$ cat src/rtl/nibble_deserializer_if.sv
// Bundles the serial input, control and buffered word output of the deserializer.
// The slave modport is the receiver's view; the master modport is the driver's view.
`timescale 1ns/1ps
interface nibble_deserializer_if #(
    parameter int DATA_W     = 4,
    parameter int FIFO_DEPTH = 2
);
    localparam int BC_W = $clog2(DATA_W);
    localparam int FL_W = $clog2(FIFO_DEPTH + 1);

    logic              serial_in;
    logic              serial_en;
    logic              frame_sync;
    logic              out_ready;
    logic              clear_ovf;
    logic [DATA_W-1:0] data_out;
    logic              out_valid;
    logic [BC_W-1:0]   bit_cnt;
    logic [FL_W-1:0]   fill_level;
    logic              overflow;

    modport master (
        output serial_in, serial_en, frame_sync, out_ready, clear_ovf,
        input  data_out, out_valid, bit_cnt, fill_level, overflow
    );

    modport slave (
        input  serial_in, serial_en, frame_sync, out_ready, clear_ovf,
        output data_out, out_valid, bit_cnt, fill_level, overflow
    );
endinterface

$ cat src/rtl/nibble_deserializer.sv
// Bit-serial receiver: gathers enabled bits LSB first into DATA_W-bit words and
// queues completed words in a small FIFO behind a valid/ready output.
//
// state  | meaning
// S_IDLE | no bits of the current word collected (bit_cnt = 0)
// S_SHIFT| partial word in progress, 1..DATA_W-1 bits collected
`timescale 1ns/1ps
module nibble_deserializer #(
    parameter int DATA_W     = 4,
    parameter int FIFO_DEPTH = 2
) (
    input logic                 clk,
    input logic                 rst_n,
    nibble_deserializer_if.slave bus
);
    localparam int BC_W  = $clog2(DATA_W);
    localparam int FL_W  = $clog2(FIFO_DEPTH + 1);
    localparam int PTR_W = (FIFO_DEPTH > 1) ? $clog2(FIFO_DEPTH) : 1;

    localparam logic [BC_W-1:0]  LAST_BIT = BC_W'(DATA_W - 1);
    localparam logic [PTR_W-1:0] LAST_PTR = PTR_W'(FIFO_DEPTH - 1);
    localparam logic [FL_W-1:0]  FULL_CNT = FL_W'(FIFO_DEPTH);

    typedef enum logic {S_IDLE, S_SHIFT} state_t;

    state_t              state_q, state_d;
    logic [BC_W-1:0]     cnt_q, cnt_d;
    // New bits enter at the top and move down, so after DATA_W-1 bits the
    // first one sits at index 0 and the word is simply {last_bit, shift_q}.
    logic [DATA_W-2:0]   shift_q, shift_d;
    logic                word_done;
    logic [DATA_W-1:0]   word;

    logic [DATA_W-1:0]   mem [FIFO_DEPTH];
    logic [PTR_W-1:0]    wr_ptr, rd_ptr;
    logic [FL_W-1:0]     count;
    logic                ovf_q;
    logic                full, pop, push_ok, drop;

    // Collector state register.
    always_ff @(posedge clk or negedge rst_n) begin
        if (!rst_n) begin
            state_q <= S_IDLE;
            cnt_q   <= '0;
            shift_q <= '0;
        end else begin
            state_q <= state_d;
            cnt_q   <= cnt_d;
            shift_q <= shift_d;
        end
    end

    // Collector next state: frame_sync restarts the word, optionally with this cycle's bit as bit 0.
    always_comb begin
        state_d   = state_q;
        cnt_d     = cnt_q;
        shift_d   = shift_q;
        word_done = 1'b0;
        word      = {bus.serial_in, shift_q};
        if (bus.frame_sync) begin
            if (bus.serial_en) begin
                state_d = S_SHIFT;
                cnt_d   = BC_W'(1);
                shift_d = (DATA_W-1)'({bus.serial_in, (DATA_W-1)'(0)} >> 1);
            end else begin
                state_d = S_IDLE;
                cnt_d   = '0;
                shift_d = '0;
            end
        end else if (bus.serial_en) begin
            case (state_q)
                S_IDLE: begin
                    state_d = S_SHIFT;
                    cnt_d   = BC_W'(1);
                    shift_d = (DATA_W-1)'({bus.serial_in, shift_q} >> 1);
                end
                S_SHIFT: begin
                    if (cnt_q == LAST_BIT) begin
                        word_done = 1'b1;
                        state_d   = S_IDLE;
                        cnt_d     = '0;
                        shift_d   = '0;
                    end else begin
                        cnt_d   = cnt_q + 1'b1;
                        shift_d = (DATA_W-1)'({bus.serial_in, shift_q} >> 1);
                    end
                end
                default: begin
                    state_d = S_IDLE;
                    cnt_d   = '0;
                    shift_d = '0;
                end
            endcase
        end
    end

    assign full    = (count == FULL_CNT);
    assign pop     = bus.out_valid && bus.out_ready;
    // A full FIFO still accepts a word when the head leaves on the same edge.
    assign push_ok = word_done && (!full || pop);
    assign drop    = word_done && full && !pop;

    // FIFO storage and pointers.
    always_ff @(posedge clk or negedge rst_n) begin
        if (!rst_n) begin
            for (int i = 0; i < FIFO_DEPTH; i++) mem[i] <= '0;
            wr_ptr <= '0;
            rd_ptr <= '0;
        end else begin
            if (push_ok) begin
                mem[wr_ptr] <= word;
                wr_ptr      <= (wr_ptr == LAST_PTR) ? '0 : wr_ptr + 1'b1;
            end
            if (pop) begin
                rd_ptr <= (rd_ptr == LAST_PTR) ? '0 : rd_ptr + 1'b1;
            end
        end
    end

    // Occupancy count.
    always_ff @(posedge clk or negedge rst_n) begin
        if (!rst_n) begin
            count <= '0;
        end else if (push_ok && !pop) begin
            count <= count + 1'b1;
        end else if (pop && !push_ok) begin
            count <= count - 1'b1;
        end
    end

    // Sticky overflow; a fresh drop outranks clear_ovf.
    always_ff @(posedge clk or negedge rst_n) begin
        if (!rst_n) begin
            ovf_q <= 1'b0;
        end else if (drop) begin
            ovf_q <= 1'b1;
        end else if (bus.clear_ovf) begin
            ovf_q <= 1'b0;
        end
    end

    assign bus.out_valid  = (count != '0);
    assign bus.data_out   = bus.out_valid ? mem[rd_ptr] : '0;
    assign bus.bit_cnt    = cnt_q;
    assign bus.fill_level = count;
    assign bus.overflow   = ovf_q;

endmodule
$ cat src/flat_wrapper.sv
// flat-port wrapper written by rule: the top's interface ports become plain ports
module nibble_deserializer_flat 
#(
    parameter int DATA_W     = 4,
    parameter int FIFO_DEPTH = 2
)
  (clk, rst_n, bus_serial_in, bus_serial_en, bus_frame_sync, bus_out_ready, bus_clear_ovf, bus_data_out, bus_out_valid, bus_bit_cnt, bus_fill_level, bus_overflow);
  nibble_deserializer_if #(.DATA_W(DATA_W), .FIFO_DEPTH(FIFO_DEPTH)) bus_i ();
  input logic clk;
  input logic rst_n;
  input wire logic [$bits(bus_i.serial_in)-1:0] bus_serial_in;
  input wire logic [$bits(bus_i.serial_en)-1:0] bus_serial_en;
  input wire logic [$bits(bus_i.frame_sync)-1:0] bus_frame_sync;
  input wire logic [$bits(bus_i.out_ready)-1:0] bus_out_ready;
  input wire logic [$bits(bus_i.clear_ovf)-1:0] bus_clear_ovf;
  output wire logic [$bits(bus_i.data_out)-1:0] bus_data_out;
  output wire logic [$bits(bus_i.out_valid)-1:0] bus_out_valid;
  output wire logic [$bits(bus_i.bit_cnt)-1:0] bus_bit_cnt;
  output wire logic [$bits(bus_i.fill_level)-1:0] bus_fill_level;
  output wire logic [$bits(bus_i.overflow)-1:0] bus_overflow;
  assign bus_i.serial_in = bus_serial_in;
  assign bus_i.serial_en = bus_serial_en;
  assign bus_i.frame_sync = bus_frame_sync;
  assign bus_i.out_ready = bus_out_ready;
  assign bus_i.clear_ovf = bus_clear_ovf;
  assign bus_data_out = bus_i.data_out;
  assign bus_out_valid = bus_i.out_valid;
  assign bus_bit_cnt = bus_i.bit_cnt;
  assign bus_fill_level = bus_i.fill_level;
  assign bus_overflow = bus_i.overflow;
  nibble_deserializer #(.DATA_W(DATA_W), .FIFO_DEPTH(FIFO_DEPTH)) u_core (.clk(clk), .rst_n(rst_n), .bus(bus_i));
endmodule
$ cat config.mk
export PLATFORM = asap7
export DESIGN_NAME = nibble_deserializer_flat
export DESIGN_NICKNAME = d
export VERILOG_FILES = /design/src/rtl/nibble_deserializer_if.sv /design/src/rtl/nibble_deserializer.sv /design/src/flat_wrapper.sv
export SDC_FILE = /design/constraint.sdc
export NUM_CORES = 1
export LEC_CHECK = 0
export BUFFER_PORTS_ARGS = -buffer_cell BUFx2_ASAP7_75t_R
export CAP_MARGIN = 20
export CORE_ASPECT_RATIO = 0.9
export CORE_MARGIN = 1.2
export CORE_UTILIZATION = 50
export CORNER = TC
export DETAILED_ROUTE_END_ITERATION = 7
export PLACE_DENSITY = 0.72
export SETUP_SLACK_MARGIN = 20.0
export SYNTH_ARGS = -nofsm -noshare
export SYNTH_HDL_FRONTEND = slang
export SYNTH_SLANG_ARGS = --single-unit
$ cat constraint.sdc
# times in ps, capacitances in fF
create_clock -name clk -period 330 [get_ports clk]
set_clock_uncertainty 15 [all_clocks]
set_input_delay 33 -clock clk [delete_from_list [all_inputs] [get_ports clk]]
set_output_delay 33 -clock clk [all_outputs]
set_load 1 [all_outputs]
==> results of run 1 <==
==> area by class of cell <==
type	count	area [um2]	area share
flip-flops and latches	19	7.20	0.385
well taps	36	1.05	0.0562
multi-input cells	63	6.56	0.351
repair buffers	26	1.97	0.105
tie cells	19	0.831	0.0445
clock buffers	4	0.292	0.0156
inverters	17	0.787	0.0421
==> stage by stage <==
stage / hold WS, ps / utilization / setup WS (ps) / instance area [um2]
CTS: 2.02 / 0.653 / 20.8 / 18.3
detailed placement: 32.0 / 0.630 / 62.8 / 17.7
finish: 3.81 / 0.666 / 43.8 / 18.7
global placement: 31.8 / 0.630 / 64.3 / 17.7
floorplan: -3.16 / - / 72.4 / 16.1
global route: 2.55 / 0.666 / 34.3 / 18.7
==> worst paths after layout <==
check	endpoint	cells past startpoint
max	bus_data_out[2]	3
min	u_core.bus.bit_cnt[0]$_DFFE_PN0P_	2
max reg2reg	u_core.bus.fill_level[1]$_DFFE_PN0P_	4
min reg2reg	u_core.mem[0]$_DFFE_PN0P_	1
max in group asynchronous	u_core.bus.fill_level[1]$_DFFE_PN0P_	3
min in group asynchronous	u_core.bus.bit_cnt[1]$_DFFE_PN0P_	3
==> cell usage in the layout (no fill, tap or decap), types with 3 or more instances in the layout <==
cell         synthesis  final
OR4x1                5      5
INVx1               16     16
NAND2x1              5      5
OR3x1                5      5
AO21x1               3      3
AOI21x1              6      6
NOR2x1               9      9
BUFx3                2      5
TIEHIx1              1     19
BUFx2                4     25
OA211x2              5      5
OA21x2              13     13
DFFASRHQNx1         19     19
==> timing repair <==
| item | in CTS | in global routing |
|---|---|---|
| gates resized for setup | 0 | 0 |
| hold buffers | 5 | 0 |
| hold endpoints to repair | 24 | 0 |
| setup endpoints to repair | 0 | 4 |
| setup buffers | 0 | 4 |
==> logic make-up (layout without fill, tap and decap cells) <==
family,Yosys count,after routing,share of synthesized area
other cells,1,19,0.00285
buf+inv,25,47,0.101
simple gates,30,30,0.188
xor+xnor,2,2,0.0209
flops,19,19,0.469
compound gates,31,31,0.218
==> where the power goes <==
group | internal, mW | switching (mW)
logic | 0.0244 | 0.0233
registers | 0.0722 | 0.0137
clock network | 0.0124 | 0.0206
total | 0.109 | 0.0576
==> synthesized netlist by cell type <==
master	number	area share
AND2x2	1	0.0057
NAND2x1	5	0.028
INVx1	16	0.046
OR5x1	1	0.0076
AND4x1	1	0.0066
AO21x1	3	0.017
AOI21x1	6	0.046
NOR2x1	9	0.051
OA21x2	13	0.086
AO32x1	2	0.015
INVx4	1	0.0057
BUFx6f	2	0.019
DFFASRHQNx1	19	0.47
NOR3x1	2	0.021
BUFx3	2	0.011
AO22x1	1	0.0085
OA211x2	5	0.038
XNOR2x2	2	0.021
OR4x1	5	0.033
BUFx2	4	0.019
OAI21x1	1	0.0076
AND3x1	1	0.0057
TIEHIx1	1	0.0028
OR3x1	5	0.028
==> routing by layer <==
metal,track usage,vias up,part of all wire
M7,0,-,0
M1,-,422,-
M5,0.0184,0,0.045
M2,0.128,570,0.40
M4,0.0210,12,0.093
M3,0.0934,52,0.46
M6,0,0,0
==> sequential cells by signal (all words and copies together) (netlist names) <==
signal / flops
u_core.mem: 8
u_core.shift_q: 3
u_core.bus.bit_cnt: 2
u_core.bus.fill_level: 2
u_core.bus.overflow: 1
u_core.rd_ptr: 1
u_core.state_q: 1
u_core.wr_ptr: 1
==> summary.txt, run 1 <==
status - completed
total clock buffers created by CTS - 3
Crit. End Element - output port
I/O Pins - 17
clock slew at reported path FFs - 33 ps
Slew @ Worst Pin - 83.2 ps
# fillers - 168
routed wire length - 246 um
final non-filler cell total - 184
Max FO, Critical Path - 7
H-tree levels - 1
worst skew pair latency - 46 ps
fin crit share - 0.867
post-synthesis sequential area ratio - 0.469
via/cell ratio - 5.74
Area Overhead vs Synth - 21.7%
total gr overflow - 0
worst setup path class - reg2out
clock sink count - 19
DP Cell Count - 171
routability cong. - 0.476
# DRC - 0
drt wl/cell - 1.34 um
chip width - 8.24 um
Bufs on Longest Clock Path - 2
Starting Density - 0.547
first-pass GRT wire length - 436 um
Max stage delay on crit path - 91 ps
root buf cell - BUFx2
final net count - 156
Via Count - 1056
max-cap violations - 0
Worst setup startpoint - u_core.bus.fill_level[1]$_DFFE_PN0P_
largest net degree at the start of global routing - 20
number of port buffers - 16
Synth Register Bits - 19
final setup vio count - 0
die area - 63.1 um2
M4 Wirelength - 23 um
die height - 7.66 um
Worst R2R Start - u_core.state_q$_DFFE_PN0P_
maximum clock rate - 3.49 GHz
Final min period - 286 ps
setup_tns - 0 ps
number of core rows - 18
Post-Syn Instances - 108
Final ANT Viol Nets - 0
GRT Util Overall - 0.0528
Worst Setup Start Kind - flop
share of cells above drive strength 1 - 0.351
Worst VDD drop - 6110 uV
1st-pass router iterations - 2
worst hold path class - in2reg
Max stage delay cell, worst path - DFFASRHQNx1
critical path data required time - 282 ps
WL M3 - 113 um
Cell Chain, Critical Path - NAND2x1, OA211x2, BUFx2
synthesized area - 15.4 um2
CTS tree - done
RSZ-0062 raised after global routing - false
Detailed Route Iter0 Violations - 24
Max Slew Vio Count - 0
# diodes - 0
pwr/cell area - 8920 nW/um2
number of global-route vias before repair - 971
Mean Syn Cell Area - 0.142 um2
Distinct cells, synth - 24
wl on M2 - 98 um
final hold viol count - 0
YS warnings - 1
relative slew slack - 0.740
Worst Path Buf+Inv - 1
CP Data Arrival Time - 238 ps
static leakage - 13.3 nW
Hold Startpoint - bus_serial_en
Core Box Area - 28.1 um2
hpwl dp - 187 um
critical path's top delay family - flip-flops
power after layout - 0.167 mW
r2r setup slk - 56 ps
Note: power is estimated with default switching activity, not from simulation.
==> inputs of run 2 (changes only) <==
--- a/config.mk
+++ b/config.mk
@@ -12,6 +12,7 @@
 export CORE_UTILIZATION = 50
 export CORNER = TC
 export DETAILED_ROUTE_END_ITERATION = 7
+export MAX_ROUTING_LAYER = M5
 export PLACE_DENSITY = 0.72
 export SETUP_SLACK_MARGIN = 20.0
 export SYNTH_ARGS = -nofsm -noshare
==> summary.txt, run 2 (synthesis results as in run 1) <==
final setup vio count - 0
fin crit share - 0.865
largest net degree at the start of global routing - 20
multi-input combinational cell area - 6.56 um2
share of cells above drive strength 1 - 0.351
biggest registers after layout - u_core.mem: 8 flops, u_core.shift_q: 3 flops
Worst setup startpoint - u_core.bus.fill_level[1]$_DFFE_PN0P_
Core Box Area - 28.1 um2
post-CTS resize count - 0
commonest non-fill, non-tap cell in the layout - BUFx2
die area - 63.1 um2
M4 Wirelength - 19 um
Worst R2R Start - u_core.state_q$_DFFE_PN0P_
Hold Startpoint - bus_serial_en
Largest Register - u_core.mem
Via Count - 1074
chip width - 8.24 um
first-pass GRT wire length - 427 um
# fillers - 159
Starting Density - 0.547
final non-filler cell total - 184
setup_tns - 0 ps
setup ws final - 44.6 ps
total clock buffers created by CTS - 3
static leakage - 13.3 nW
final net count - 156
Max FO, Critical Path - 7
max-cap violations - 0
I/O Pins - 17
pwr/cell area - 8910 nW/um2
number of global-route vias before repair - 954
maximum clock rate - 3.50 GHz
Final min period - 285 ps
worst skew pair latency - 46 ps
total gr overflow - 0
CTS tree - done
wl on M2 - 101 um
final core utilization - 0.666
worst setup path class - reg2out
P_int - 0.109 mW
Cell Chain, Critical Path - NAND2x1, OA211x2, BUFx2
worst hold path class - in2reg
# DRC - 0
clock sink count - 19
Max stage delay cell, worst path - DFFASRHQNx1
Worst Path Buf+Inv - 1
power after layout - 0.167 mW
Slew @ Worst Pin - 86.6 ps
Reg area - 7.20 um2
hpwl dp - 186 um
Max Slew Vio Count - 0
Max stage delay on crit path - 90 ps
drt wl/cell - 1.33 um
H-tree levels - 1
number of flip-flops in the largest register - 8
Net Sw Frac - 0.345
RSZ-0062 raised after global routing - false
Crit. End Element - output port
number of core rows - 18
Detailed Route Iter0 Violations - 24
critical path data required time - 282 ps
critical path's top delay family - flip-flops
Worst VDD drop - 6060 uV
Setup WS pre-CTS - 62.8 ps
root buf cell - BUFx2
# diodes - 0
final hold viol count - 0
NetSw - 0.0575 mW
final non-filler cell area - 18.7 um2
Area Overhead vs Synth - 21.7%
Clock Power Share - 0.197
via/cell ratio - 5.84
DP Cell Count - 171
CP Data Arrival Time - 237 ps
Area after DPL - 17.7 um2
routability cong. - 0.503
routed wire length - 245 um
WL M3 - 113 um
relative slew slack - 0.729
WHS - 3.92 ps
die height - 7.66 um
Bufs on Longest Clock Path - 2
most frequent cells in the layout - BUFx2, DFFASRHQNx1, TIEHIx1
Final ANT Viol Nets - 0
sequential share of power - 0.516
1st-pass router iterations - 2
clock slew at reported path FFs - 32 ps
Logic pwr share - 0.287
status - completed
GRT Util Overall - 0.0684
number of port buffers - 16
Worst Setup Start Kind - flop
[run 2: cell counts in the layout (fill, tap and decap cells not counted)]
Identical to the previous run, type by type.
[run 2: power groups by stage]
stage	Clock, mW	Combinational, mW	Sequential [mW]
after floorplan	0	0.0481	0.0808
after global placement	0	0.0458	0.0880
after detailed placement	0	0.0460	0.0885
after CTS	0.0335	0.0472	0.0865
after global routing	0.0352	0.0511	0.0876
final	0.0328	0.0478	0.0860
[run 2: worst register-to-register path, delay by kind of cell, from the launching register on]
kind,cells,stage delay (ps)
compound gates,1,38
buf+inv,1,36
flops,1,85
simple gates,2,96
[run 2: timing repair]
action | CTS | global route
setup buffers | 0 | 4
hold buffers | 5 | 0
endpoints found under the setup margin | 0 | 4
hold endpoints to repair | 24 | 0
[run 2: layout make-up]
| type | instances | share of cell area |
|---|---|---|
| tap | 36 | 0.0562 |
| clock buffer | 4 | 0.0156 |
| tie | 19 | 0.0445 |
| multi-input combinational | 63 | 0.351 |
| sequential | 19 | 0.385 |
| inverter | 17 | 0.0421 |
| timing repair buffer | 26 | 0.105 |
[run 2: final timing paths]
kind | slack, ps | to | cells past startpoint
worst max-delay path | 45 | bus_data_out[2] | 3
worst min-delay path | 4 | u_core.bus.bit_cnt[0]$_DFFE_PN0P_ | 2
worst max register to register | 56 | u_core.bus.fill_level[1]$_DFFE_PN0P_ | 4
worst min register to register | 45 | u_core.mem[0]$_DFFE_PN0P_ | 1
max in group asynchronous | 267 | u_core.bus.fill_level[1]$_DFFE_PN0P_ | 3
min in group asynchronous | 6 | u_core.state_q$_DFFE_PN0P_ | 3
[run 2: layer usage]
metal | global-route usage | vias to the layer above | share of wire
M4 | 0.0170 | 14 | 0.078
M7 | - | - | 0
M3 | 0.0939 | 55 | 0.46
M1 | - | 422 | -
M2 | 0.127 | 583 | 0.41
M5 | 0.0198 | 0 | 0.041
M6 | - | 0 | 0
==> inputs of run 3 (changes only) <==
--- a/config.mk
+++ b/config.mk
@@ -11,6 +11,7 @@
 export CORE_MARGIN = 1.2
 export CORE_UTILIZATION = 50
 export CORNER = TC
+export CTS_BUF_LIST = BUFx16f_ASAP7_75t_R
 export DETAILED_ROUTE_END_ITERATION = 7
 export MAX_ROUTING_LAYER = M5
 export PLACE_DENSITY = 0.72
==> summary.txt, run 3 (synthesis results as in run 1) <==
Via Count - 1040
Area after DPL - 17.7 um2
number of global-route vias before repair - 960
Area Overhead vs Synth - 22.2%
stages on the worst setup path - 3
chip width - 8.24 um
final hold viol count - 0
# fillers - 146
DP Cell Count - 171
Hold Path Cell Cnt - 3
worst reg-to-reg path cell count - 4
Starting Density - 0.547
GRT Util Overall - 0.0685
max-cap violations - 0
setup_tns - 0 ps
status - completed
total setup buffers inserted after CTS - 0
die area - 63.1 um2
Largest Register - u_core.mem
worst hold path class - in2reg
Slew @ Worst Pin - 98.3 ps
RSZ-0062 raised after global routing - false
drt wl/cell - 1.38 um
I/O Pins - 17
number of core rows - 18
routability cong. - 0.503
clock sink count - 19
worst setup path class - reg2out
total gr overflow - 0
# DRC - 0
Max stage delay on crit path - 95 ps
# diodes - 0
final net count - 148
final non-filler cell total - 176
power after layout - 0.223 mW
WHS - 6.58 ps
Worst Path Buf+Inv - 1
first-pass GRT wire length - 425 um
Detailed Route Iter0 Violations - 13
final non-filler cell area - 18.8 um2
Max stage delay cell, worst path - DFFASRHQNx1
Max FO, Critical Path - 11
root buf cell - BUFx16f
clock slew at reported path FFs - 10 ps
pwr/cell area - 11900 nW/um2
Core Box Area - 28.1 um2
final setup vio count - 0
routed wire length - 243 um
post-CTS resize count - 0
CTS tree - done
Max Slew Vio Count - 0
Setup WS pre-CTS - 62.8 ps
total clock buffers created by CTS - 3
hpwl dp - 186 um
number of flip-flops in the largest register - 8
static leakage - 13.5 nW
Hold Buf Count CTS - 1
share of cells above drive strength 1 - 0.307
worst skew pair latency - 36 ps
critical path data required time - 282 ps
largest net degree at the start of global routing - 20
fin crit share - 0.881
relative slew slack - 0.693
Bufs on Longest Clock Path - 2
number of port buffers - 16
biggest registers after layout - u_core.mem: 8 flops, u_core.shift_q: 3 flops
final core utilization - 0.668
die height - 7.66 um
via/cell ratio - 5.91
most frequent cells in the layout - DFFASRHQNx1, TIEHIx1, INVx1, BUFx2, OA21x2
maximum clock rate - 3.44 GHz
H-tree levels - 1
Final ANT Viol Nets - 0
critical path's top delay family - flip-flops
Cell Chain, Critical Path - NAND2x1, OA211x2, BUFx2
Worst VDD drop - 8090 uV
Final min period - 291 ps
CP Data Arrival Time - 243 ps
1st-pass router iterations - 2
Crit. End Element - output port
Worst Setup Start Kind - flop
setup ws final - 39.2 ps
==> run 3: cell count changes in the layout (fill, tap and decap cells not counted) <==
cell and change:
INVx1 +1, BUFx3 -4, BUFx16f +3, BUFx2 -8
==> run 3: final cells by class <==
class	count	area, um2	area share
clock inverters	1	0.0437	0.00233
inverters	17	0.787	0.0420
repair buffers	18	1.33	0.0707
flip-flops and latches	19	7.20	0.384
tie cells	19	0.831	0.0443
clock buffers	3	0.962	0.0513
well taps	36	1.05	0.0559
multi-input cells	63	6.56	0.350
==> run 3: per-layer routing <==
layer | GRT usage | wire (um) | vias to the layer above
M7 | - | 0 | -
M6 | - | 0 | 0
M5 | 0.0253 | 14 | 0
M4 | 0.0170 | 17 | 13
M3 | 0.0929 | 108 | 50
M2 | 0.124 | 103 | 571
M1 | - | - | 406
==> run 3: worst reg2reg max path: cells and delay by family, from the launching register on <==
kind                   cells  stage delay, ps
and+or+nand+nor            2              96
DFF                        1              79
AOI/OAI and AO/OA          1              38
buffers and inverters      1              36
==> run 3: path summary, 6_finish.rpt <==
check | start | end | slack, ps
setup / recovery | u_core.bus.fill_level[0]$_DFFE_PN0P_ | bus_data_out[2] | 39
hold / removal | bus_clear_ovf | u_core.bus.overflow$_DFFE_PN0P_ | 7
setup reg to reg | u_core.state_q$_DFFE_PN0P_ | u_core.bus.fill_level[1]$_DFFE_PN0P_ | 60
hold reg to reg | u_core.shift_q[2]$_DFFE_PN0P_ | u_core.mem[6]$_DFFE_PN0P_ | 49
max in group asynchronous | rst_n | u_core.bus.fill_level[1]$_DFFE_PN0P_ | 272
min in group asynchronous | rst_n | u_core.bus.bit_cnt[1]$_DFFE_PN0P_ | 8
==> run 3: report_power, final <==
| part | total, mW | internal [mW] | switching (mW) |
|---|---|---|---|
| Combinational | 0.0462 | 0.0235 | 0.0227 |
| Sequential | 0.0873 | 0.0733 | 0.0140 |
| Clock | 0.0894 | 0.0634 | 0.0260 |
